File: src/rtl/hilo_muldiv.sv
// HI/LO multiply-divide unit: 32-iteration shift-add multiply and restoring
// divide, with MTHI/MTLO writes accepted only while idle.
module hilo_muldiv (
  input  logic        clk,
  input  logic        rst_n,
  input  logic        start,
  input  logic [1:0]  op,
  input  logic [31:0] a,
  input  logic [31:0] b,
  input  logic        hi_wren,
  input  logic        lo_wren,
  input  logic [31:0] wr_data,
  output logic        busy,
  output logic        done,
  output logic [31:0] hi,
  output logic [31:0] lo
);

  typedef enum logic [1:0] {S_IDLE, S_RUN, S_FIN} state_t;

  state_t      state_q;
  logic [4:0]  cnt_q;
  logic        is_div_q, neg_q_q, neg_r_q, dz_q;
  logic [31:0] a_q, d_q;
  logic [63:0] p_q;
  logic        busy_q, done_q;
  logic [31:0] hi_q, lo_q;

  logic        is_signed, a_neg, b_neg;
  logic [31:0] a_mag, b_mag;
  logic [32:0] mul_sum;
  logic [31:0] div_diff;
  logic        div_ge;
  logic [63:0] step_d, prod;
  logic [31:0] quo, rem, res_hi_d, res_lo_d;

  always_comb begin
    is_signed = ~op[0];
    a_neg     = is_signed & a[31];
    b_neg     = is_signed & b[31];
    a_mag     = a_neg ? -a : a;
    b_mag     = b_neg ? -b : b;
  end

  // p_q low half holds the multiplier (mult) or dividend (div) and is
  // consumed from the right/left as result bits are shifted in.
  always_comb begin
    mul_sum  = {1'b0, p_q[63:32]} + (p_q[0] ? {1'b0, d_q} : 33'd0);
    div_ge   = p_q[63:31] >= {1'b0, d_q};
    div_diff = p_q[62:31] - d_q;
    if (is_div_q)
      step_d = div_ge ? {div_diff, p_q[30:0], 1'b1} : {p_q[62:0], 1'b0};
    else
      step_d = {mul_sum, p_q[31:1]};
  end

  always_comb begin
    prod = neg_q_q ? -p_q : p_q;
    quo  = neg_q_q ? -p_q[31:0] : p_q[31:0];
    rem  = neg_r_q ? -p_q[63:32] : p_q[63:32];
    if (!is_div_q) begin
      res_hi_d = prod[63:32];
      res_lo_d = prod[31:0];
    end else if (dz_q) begin
      res_hi_d = a_q;
      res_lo_d = '1;
    end else begin
      res_hi_d = rem;
      res_lo_d = quo;
    end
  end

  always_ff @(posedge clk or negedge rst_n) begin
    if (!rst_n) begin
      state_q  <= S_IDLE;
      cnt_q    <= '0;
      is_div_q <= 1'b0;
      neg_q_q  <= 1'b0;
      neg_r_q  <= 1'b0;
      dz_q     <= 1'b0;
      a_q      <= '0;
      d_q      <= '0;
      p_q      <= '0;
      busy_q   <= 1'b0;
      done_q   <= 1'b0;
      hi_q     <= '0;
      lo_q     <= '0;
    end else begin
      done_q <= 1'b0;
      case (state_q)
        S_IDLE: begin
          if (hi_wren) hi_q <= wr_data;
          if (lo_wren) lo_q <= wr_data;
          if (start) begin
            state_q  <= S_RUN;
            busy_q   <= 1'b1;
            cnt_q    <= '0;
            is_div_q <= op[1];
            neg_q_q  <= a_neg ^ b_neg;
            neg_r_q  <= a_neg;
            dz_q     <= (b == '0);
            a_q      <= a;
            d_q      <= op[1] ? b_mag : a_mag;
            p_q      <= {32'd0, op[1] ? a_mag : b_mag};
          end
        end
        S_RUN: begin
          p_q   <= step_d;
          cnt_q <= cnt_q + 5'd1;
          if (cnt_q == 5'd31) state_q <= S_FIN;
        end
        S_FIN: begin
          hi_q    <= res_hi_d;
          lo_q    <= res_lo_d;
          done_q  <= 1'b1;
          busy_q  <= 1'b0;
          state_q <= S_IDLE;
        end
        default: state_q <= S_IDLE;
      endcase
    end
  end

  assign busy = busy_q;
  assign done = done_q;
  assign hi   = hi_q;
  assign lo   = lo_q;

endmodule

File: config.mk
export PLATFORM = ihp-sg13g2
export DESIGN_NAME = hilo_muldiv
export DESIGN_NICKNAME = d
export VERILOG_FILES = /design/src/rtl/hilo_muldiv.sv
export SDC_FILE = /design/constraint.sdc
export NUM_CORES = 1
export LEC_CHECK = 0
export BUFFER_PORTS_ARGS = -buffer_cell sg13g2_buf_2
export CAP_MARGIN = 10
export CORE_ASPECT_RATIO = 1.75
export CORE_MARGIN = 17
export CORE_UTILIZATION = 35
export CTS_CLUSTER_DIAMETER = 200
export CTS_CLUSTER_SIZE = 7
export DETAILED_ROUTE_END_ITERATION = 10
export PLACE_DENSITY = 0.61
export SLEW_MARGIN = 20
export SYNTH_ARGS = -nofsm -noshare
export SYNTH_HDL_FRONTEND = slang
export SYNTH_SLANG_ARGS = --single-unit
File: constraint.sdc
create_clock -name clk -period 4.4 [get_ports clk]
set_input_delay 0.22 -clock clk [delete_from_list [all_inputs] [get_ports clk]]
set_output_delay 0.22 -clock clk [all_outputs]
set_load 0.02 [all_outputs]
==> flow_summary.json, run 1 <==
{
  "status": "finished clean",
  "critPathKind": "reg2reg",
  "h-tree-depth": 3,
  "fin_nets": 2767,
  "drv_fanout": 0,
  "io_pins": 169,
  "p_leak_nw": 3730,
  "synth_comb_area_leader": "simple AND/OR/NAND/NOR gates",
  "cp.required_ps": 4520,
  "pre_cts_ws_ps": 748,
  "grt-ovfl-total": 0,
  "diodes": 0,
  "rsz0062_at_grt": "no",
  "hold_start": "a[3]",
  "die_h_um": 438,
  "first_pass_iters": 5,
  "cts_sinks": 205,
  "path_clk_slew_ps": 20,
  "synthTopCellsByArea": "dfrbpq_1 31%, o21ai_1 8.4%, a21oi_1 6.4%, xnor2_1 6.0%, nand2_1 5.7%",
  "cts-buffers-inserted": 39,
  "r2r_end": "hi[12]",
  "hold_buffers": 0,
  "synth_ff_type": "dfrbpq_1",
  "yosys.area_share.simple": 0.231,
  "max_freq_ghz": 0.275,
  "synth_compound_area_frac": 0.226,
  "wl_per_cell_um": 37.7,
  "min_period_ps": 3640,
  "fillers": 5960,
  "path_max_fanout": 8,
  "worstMarginPinSlew_ps": 606,
  "grt_pass1_vias": 18000,
  "clock_path_buffers": 3,
  "reg2reg_slack_ps": 760,
  "peakVddDrop_mv": 7.07,
  "setup_slack_ps": 760,
  "post_drt_via_cell_ratio": 7.42,
  "yosysSeqAreaShare": 0.308,
  "root_buffer": "buf_16",
  "drc": 0,
  "cts_setup_buffers": 0,
  "max_slew_margin": 0.758,
  "syn_area_per_cell_sq_um": 13.0,
  "power_density_nw_per_um2": 364,
  "multiInputGateArea_sq_um": 19500,
  "hold_class": "in2reg",
  "num_vias": 19800,
  "drive_gt1_frac": 0.0852,
  "coreArea_sq_um": 92300,
  "syn-cell-area_sq_um": 32600,
  "grt_max_degree": 9,
  "gp_congestion": 0.585,
  "max_cap_viol_count": 0,
  "min_to": "a_q[3]",
  "crit_top_cell": "or4_1",
  "setup_viol": 0,
  "grt_usage": 0.111,
  "die_area_sq_um": 116000,
  "start_util": 0.354,
  "tap_cells": 0,
  "num_rows": 106,
  "yosysTopAreaCell": "dfrbpq_1",
  "maxSlewViolCount": 0,
  "detail_route.wirelength_mm": 101,
  "dp_hpwl_mm": 84.3,
  "slowest_delay_ps": 320,
  "whs_path_depth": 2,
  "synth_common_cells": "304 x o21ai_1, 257 x nand2_1, 255 x buf_1",
  "postRouteAntennaNets": 0,
  "die_width_um": 265,
  "cts_resized": 0,
  "finalCritPeriodShare": 0.827,
  "clock_latency_ps": 270,
  "synth_seq_cells": 205,
  "grt_antenna_before_repair": 0,
  "seq_area_sq_um": 10000,
  "startpoint_type": "flip-flop",
  "skew_ps": 10.6,
  "cp-end-kind": "flip-flop",
  "port_buffers": 168,
  "synth_xor_area_frac": 0.0912,
  "drtIter0Drc": 1815,
  "cts_tree": "done",
  "ys_types": 38,
  "reg2regPathDepth": 14,
  "yosysWarnings": 1,
  "yosysTopAreaCellShare": 0.308,
  "yosysMostFrequentCell": "o21ai_1",
  "synthesis.nets": 2616,
  "cp_cell_sequence": "or4_1 > or4_1 > or4_1 > nor4_2 > nand3b_1 > or4_1 > nor4_2 > nand2_2 > nand2_1 > buf_1 > nand2_1 > a21o_1 > a221oi_1 > a21oi_1",
  "crit_arrival_ps": 3760,
  "synthMuxAreaShare": 0.0478,
  "syn2layout_area_growth_pct": 8.24,
  "setup_tns_ps": 0,
  "critPathSlowestCell": "a221oi_1",
  "grt_pass1_wl_mm": 145,
  "synthCells": 2513,
  "r2r_start": "p_q[0]",
  "final_hold_viol_count": 0
}
[registers in the layout, indices dropped and copies added, names as in the netlist, 2 cells and up]
register and cells:
a_q 32, state_q 2, p_q 64, d_q 32, lo 32, hi 32, cnt_q 5
[per-stage QoR]
step                       util  cell area [sq um]  hold WS (ps)  instances  power (mW)
after floorplan               -              32600           260       2513        8.85
after global placement    0.362              33400           274       2623        10.6
after detailed placement  0.362              33400           277       2623        10.7
after CTS                 0.383              35300           130       2665        12.8
after global routing      0.383              35300           126       2665        13.6
final                     0.383              35300           183       2665        12.9
[power by group]
part | internal (mW) | switching [mW]
clock network | 1.39 | 0.658
logic | 2.43 | 3.91
registers | 3.81 | 0.676
total | 7.62 | 5.24
[cells in the final DEF, fill, tap and decap left out, types with 2 or more instances in the layout]
master / synthesis / routed
a21o_1: 38 / 38
a21oi_1: 229 / 229
a21oi_2: 3 / 3
a221oi_1: 57 / 57
a22oi_1: 110 / 110
and2_1: 101 / 101
and3_1: 15 / 15
and4_1: 2 / 2
buf_1: 255 / 270
buf_16: 1 / 42
buf_2: 51 / 168
dfrbpq_1: 205 / 205
inv_1: 72 / 72
inv_2: 2 / 2
mux2_1: 86 / 86
nand2_1: 257 / 257
nand2b_1: 60 / 60
nand2b_2: 2 / 2
nand3_1: 46 / 46
nand3b_1: 16 / 16
nand4_1: 22 / 22
nor2_1: 181 / 181
nor2b_1: 39 / 39
nor3_1: 48 / 48
nor4_1: 21 / 21
nor4_2: 5 / 5
o21ai_1: 304 / 304
or2_1: 21 / 21
or3_1: 20 / 20
or4_1: 13 / 13
xnor2_1: 135 / 135
xor2_1: 70 / 70
[kinds of logic after synthesis]
family	Yosys count
AND/OR/NAND/NOR	872
AO/OA/AOI/OAI	741
buffers and inverters	404
XOR/XNOR	205
flip-flops	205
multiplexers	86
[worst max-delay path by stage]
stage	from	to	slack, ps	cells after the start
2_1_floorplan	d_q[1]	p_q[57]	1880	20
3_3_place_gp	p_q[0]	hi[12]	800	14
5_1_grt	p_q[0]	hi[12]	520	14
6_report	p_q[0]	hi[12]	760	14
3_5_place_dp	p_q[0]	hi[12]	750	14
4_1_cts	p_q[0]	hi[12]	740	14
[worst max-delay path, delay by kind of cell, from the launching register on]
kind                   cells  cell delay, ps
AOI/OAI and AO/OA          3             580
buffers and inverters      1             230
DFF                        1             260
and+or+nand+nor           10            2430
[final cells by class]
type,instances,area share
Clock buffer,42,0.0539
Timing Repair Buffer,439,0.0990
Inverter,75,0.0118
Sequential cell,205,0.284
Multi-Input combinational cell,1904,0.551
[metal layers]
metal   part of all wire  up-vias  wire [um]  track usage
Metal5           0.00028        -         28            0
Metal4              0.14        7      13900       0.0291
Metal3              0.35     1257      35500        0.135
Metal2              0.51     9445      51200        0.298
Metal1                 -     9058          -            -
No activity file was read; power rests on OpenSTA's default activity.
==> run 2, diff against run 1 <==
- clock period: 4.4 -> 3.55 ns (I/O delays scaled with it)
==> run 2 against run 1 <==
Against the previous run:
- combinational power grew 26%
- global-route usage grew 0.11 points
- sequential power grew 25%
==> flow_summary.json, run 2 (synthesis results as in run 1) <==
{
  "grt_max_degree": 9,
  "grt_usage": 0.112,
  "first_pass_iters": 5,
  "top_register": "p_q",
  "worstMarginPinSlew_ps": 466,
  "hold_class": "in2reg",
  "status": "finished clean",
  "io_pins": 169,
  "grt_pass1_vias": 18100,
  "cts_tree": "done",
  "drive_gt1_frac": 0.0858,
  "cts-buffers-inserted": 39,
  "peakVddDrop_mv": 8.50,
  "min_period_ps": 3300,
  "comb_power_share": 0.495,
  "coreArea_sq_um": 92300,
  "p_clk_frac": 0.158,
  "wl_metal2_mm": 53.0,
  "swShare": 0.410,
  "h-tree-depth": 3,
  "r2r_start": "d_q[1]",
  "path_max_fanout": 8,
  "rsz0062_at_grt": "no",
  "drtIter0Drc": 1926,
  "route.metal3.wl_mm": 35.3,
  "gp_congestion": 0.583,
  "cts_sinks": 205,
  "r2r_end": "p_q[57]",
  "clock_path_buffers": 3,
  "crit_arrival_ps": 3430,
  "grt-ovfl-total": 0,
  "dp_hpwl_mm": 85.6,
  "grt_antenna_before_repair": 0,
  "num_rows": 106,
  "place_area_sq_um": 33600,
  "die_area_sq_um": 116000,
  "detail_route.wirelength_mm": 102,
  "port_buffers": 168,
  "die_h_um": 438,
  "maxSlewViolCount": 0,
  "drv_fanout": 0,
  "startpoint_type": "flip-flop",
  "wl_per_cell_um": 37.8,
  "die_width_um": 265,
  "start_util": 0.354,
  "fin_area_sq_um": 35500,
  "cts_resized": 0,
  "reg2regPathDepth": 16,
  "p_leak_nw": 3710,
  "post_drt_via_cell_ratio": 7.43,
  "max_freq_ghz": 0.303,
  "cp-end-kind": "flip-flop",
  "power.switching_mw": 6.59,
  "pwr-share-seq": 0.347,
  "reg2reg_slack_ps": 250,
  "fin_util": 0.385,
  "hold_buffers": 0,
  "power_density_nw_per_um2": 453,
  "setup_viol": 0,
  "final_hold_viol_count": 0,
  "clock_latency_ps": 270,
  "root_buffer": "buf_16",
  "max_cap_viol_count": 0,
  "mostFrequentLayoutCell": "o21ai_1",
  "wl_metal4_mm": 13.3,
  "skew_ps": 11.9,
  "postRouteAntennaNets": 0,
  "path_clk_slew_ps": 30,
  "critPathKind": "reg2reg",
  "whs_path_depth": 3,
  "fin_nets": 2794,
  "cts_setup_buffers": 0,
  "largest_register_ffs": 64,
  "diodes": 0,
  "min_to": "a_q[6]",
  "hold_start": "a[6]",
  "tap_cells": 0,
  "setup_tns_ps": 0,
  "mostFrequentLayoutCells": "304 x o21ai_1, 293 x buf_1, 257 x nand2_1, 229 x a21oi_1, 205 x dfrbpq_1",
  "drc": 0,
  "internal-power_mw": 9.49,
  "max_slew_margin": 0.814,
  "num_vias": 20000,
  "grt_pass1_wl_mm": 146,
  "finalCritPeriodShare": 0.928,
  "cp.required_ps": 3680,
  "syn2layout_area_growth_pct": 8.84
}
## run 2: cell types whose count changed in the layout (fill, tap and decap cells not counted)
cell	previous run	this run
buf_2	168	173
buf_4	1	0
buf_1	270	293
## run 2: power by group through the flow
stage / sequential, mW / combinational, mW / clock (mW)
after floorplan: 5.12 / 5.84 / 0
after global placement: 5.57 / 7.70 / 0
after detailed placement: 5.59 / 7.79 / 0
after CTS: 5.57 / 7.84 / 2.54
after global routing: 5.68 / 8.66 / 2.63
final: 5.59 / 7.96 / 2.54
## run 2: cell type report
class                      count  area (sq um)
multi-input combinational   1904         19500
timing repair buffer         466          3700
clock buffer                  42          1910
fill                        5967         56800
sequential                   205         10000
inverter                      75           417
## run 2: per-layer routing
layer	GRT usage	part of all wire
Metal2	0.309	0.52
Metal3	0.135	0.35
Metal4	0.0234	0.13
Metal5	0	0.00018
## run 2: critical path, stage by stage (launching register included)
cell and delay (ps):
dfrbpq_1 240, nand2b_2 140, a221oi_1 260, o21ai_1 180
a221oi_1 240, o21ai_1 190, a22oi_1 200, a221oi_1 200
o21ai_1 180, a221oi_1 120, o21ai_1 270, a21oi_2 170
a21oi_2 180, buf_1 210, nand3b_1 160, xor2_1 130
o21ai_1 90
## run 2: through the flow
stage | std cells | total power, mW | hold WS (ps) | setup slack, ps
6_report | 2692 | 16.1 | 127 | 254
4_1_cts | 2690 | 16.0 | 84.0 | 140
3_3_place_gp | 2648 | 13.3 | 271 | 186
2_1_floorplan | 2513 | 11.0 | 260 | 1030
5_1_grt | 2692 | 17.0 | 72.7 | 9.97
3_5_place_dp | 2648 | 13.4 | 286 | 125
## run 2: how the worst max path moves through the flow
stage / start / endpoint / slack (ps) / cells after the start
2_1_floorplan: d_q[1] / p_q[57] / 1030 / 20
3_3_place_gp: p_q[33] / hi[27] / 190 / 15
3_5_place_dp: p_q[33] / hi[27] / 130 / 15
4_1_cts: p_q[33] / hi[27] / 140 / 15
5_1_grt: d_q[1] / p_q[57] / 10 / 16
6_report: d_q[1] / p_q[57] / 250 / 16
==> run 3, diff against run 2 <==
- clock period: 3.55 -> 4.15 ns (I/O delays scaled with it)
==> run 3 against run 2 <==
Against the previous run:
- sequential cell count is the same
- register-to-register slack improved by 450 ps
- die area stayed put
- highest routed layer unchanged
- clock skew decreased by 3.1 ps
- clock-buffer cell count stayed put
- combinational power decreased by 15%
- hold slack improved by 41 ps
- routed wire length barely moved
- first-iteration DRC count increased by 13%
- non-clock buffer count fell by 24
- global-route usage is essentially flat
- critical path type unchanged
- sequential share of layout area rose by 0.14 points
==> flow_summary.json, run 3 (synthesis results as in run 1) <==
{
  "status": "finished clean",
  "reg2reg_slack_ps": 700,
  "top_register": "p_q",
  "io_pins": 169,
  "gp_congestion": 0.664,
  "critPathKind": "reg2reg",
  "die_h_um": 438,
  "crit_cells": 16,
  "path_delay_family": "compound AO/OA/AOI/OAI gates",
  "drtIter0Drc": 2178,
  "cts_setup_buffers": 0,
  "post_drt_via_cell_ratio": 7.44,
  "instances_no_fill": 2668,
  "mostFrequentLayoutCell": "o21ai_1",
  "setup_tns_ps": 0,
  "crit_buf_inv": 1,
  "cts_tree": "done",
  "cts-buffers-inserted": 39,
  "min_period_ps": 3450,
  "maxSlewViolCount": 0,
  "num_rows": 106,
  "p_clk_frac": 0.160,
  "max_cap_viol_count": 0,
  "worstMarginPinSlew_ps": 635,
  "grt_max_degree": 9,
  "h-tree-depth": 3,
  "startpoint_type": "flip-flop",
  "cp.required_ps": 4300,
  "internal-power_mw": 8.09,
  "path_clk_slew_ps": 30,
  "hold_buffers": 0,
  "root_buffer": "buf_16",
  "die_width_um": 265,
  "power.switching_mw": 5.60,
  "finalCritPeriodShare": 0.830,
  "start_util": 0.354,
  "drc": 0,
  "largest_register_ffs": 64,
  "power_density_nw_per_um2": 387,
  "grt_pass1_vias": 18200,
  "max_freq_ghz": 0.290,
  "rsz0062_at_grt": "no",
  "cts_sinks": 205,
  "dpl.cell_count": 2626,
  "hold_class": "in2reg",
  "detail_route.wirelength_mm": 102,
  "first_pass_iters": 5,
  "comb_power_share": 0.491,
  "grt-ovfl-total": 0,
  "fin_nets": 2770,
  "drv_fanout": 0,
  "port_buffers": 168,
  "path_max_fanout": 8,
  "crit_arrival_ps": 3600,
  "tap_cells": 0,
  "cp-end-kind": "flip-flop",
  "setup_viol": 0,
  "clock_latency_ps": 270,
  "skew_ps": 8.74,
  "dp_hpwl_mm": 85.5,
  "seq_area_sq_um": 10000,
  "drive_gt1_frac": 0.0855,
  "whs_path_depth": 2,
  "diodes": 0,
  "num_vias": 19800,
  "critPathSlowestCell": "o21ai_1",
  "postRouteAntennaNets": 0,
  "grt_usage": 0.112,
  "reg2regPathDepth": 16,
  "syn2layout_area_growth_pct": 8.29,
  "slowest_delay_ps": 400,
  "mostFrequentLayoutCells": "304 x o21ai_1, 272 x buf_1, 257 x nand2_1, 229 x a21oi_1, 205 x dfrbpq_1",
  "pwr-share-seq": 0.349,
  "wl_per_cell_um": 38.1,
  "multiInputGateArea_sq_um": 19500,
  "fin_util": 0.383,
  "swShare": 0.409,
  "fillers": 6026,
  "grt_antenna_before_repair": 0,
  "grt_pass1_wl_mm": 146,
  "coreArea_sq_um": 92300,
  "cts_resized": 0,
  "cp_cell_sequence": "nor2b_2 > a221oi_1 > o21ai_1 > a221oi_1 > o21ai_1 > a22oi_1 > a221oi_1 > o21ai_1 > a221oi_1 > o21ai_1 > a21oi_2 > a21oi_2 > buf_1 > mux2_1 > a21oi_1 > a21o_1",
  "p_leak_nw": 3720,
  "clock_path_buffers": 3,
  "peakVddDrop_mv": 4.61,
  "max_slew_margin": 0.747,
  "die_area_sq_um": 116000,
  "final_hold_viol_count": 0
}
-- run 3: changes by cell type in the layout (fill, tap and decap cells not counted) --
cell   previous run  this run
buf_1           293       272
buf_2           173       170
-- run 3: per-stage QoR --
step / total power, mW / setup slack (ps) / instance area [sq um] / hold WS [ps]
3_5_place_dp: 11.4 / 735 / 33400 / 285
3_3_place_gp: 11.3 / 843 / 33400 / 276
2_1_floorplan: 9.38 / 1630 / 32600 / 260
5_1_grt: 14.5 / 404 / 35400 / 123
6_report: 13.7 / 704 / 35400 / 168
4_1_cts: 13.6 / 716 / 35400 / 119
-- run 3: power by group through the flow --
stage	Combinational [mW]	Sequential (mW)	Clock, mW
after floorplan	5.00	4.38	0
after global placement	6.52	4.77	0
after detailed placement	6.60	4.79	0
after CTS	6.63	4.78	2.18
after global routing	7.33	4.88	2.24
final	6.73	4.78	2.19
-- run 3: path summary, 6_finish.rpt --
kind / startpoint / endpoint
worst max-delay path: d_q[0] / p_q[59]
worst min-delay path: a[7] / a_q[7]
worst max register to register: d_q[0] / p_q[59]
worst min register to register: a_q[11] / a_q[11]
max in group asynchronous: rst_n / done
min in group asynchronous: rst_n / d_q[0]
-- run 3: area by class of cell --
cell class	instances	area share
Multi-Input combinational cell	1904	0.551
Sequential cell	205	0.284
Timing Repair Buffer	442	0.0995
Clock buffer	42	0.0539
Inverter	75	0.0118
-- run 3: layer usage --
layer / vias to the layer above / share of wire / track usage / wire length, um
Metal3: 1404 / 0.34 / 0.135 / 35000
Metal1: 9059 / - / - / -
Metal5: - / 0.00057 / 0 / 58
Metal2: 9354 / 0.51 / 0.305 / 51700
Metal4: 22 / 0.15 / 0.0291 / 14900
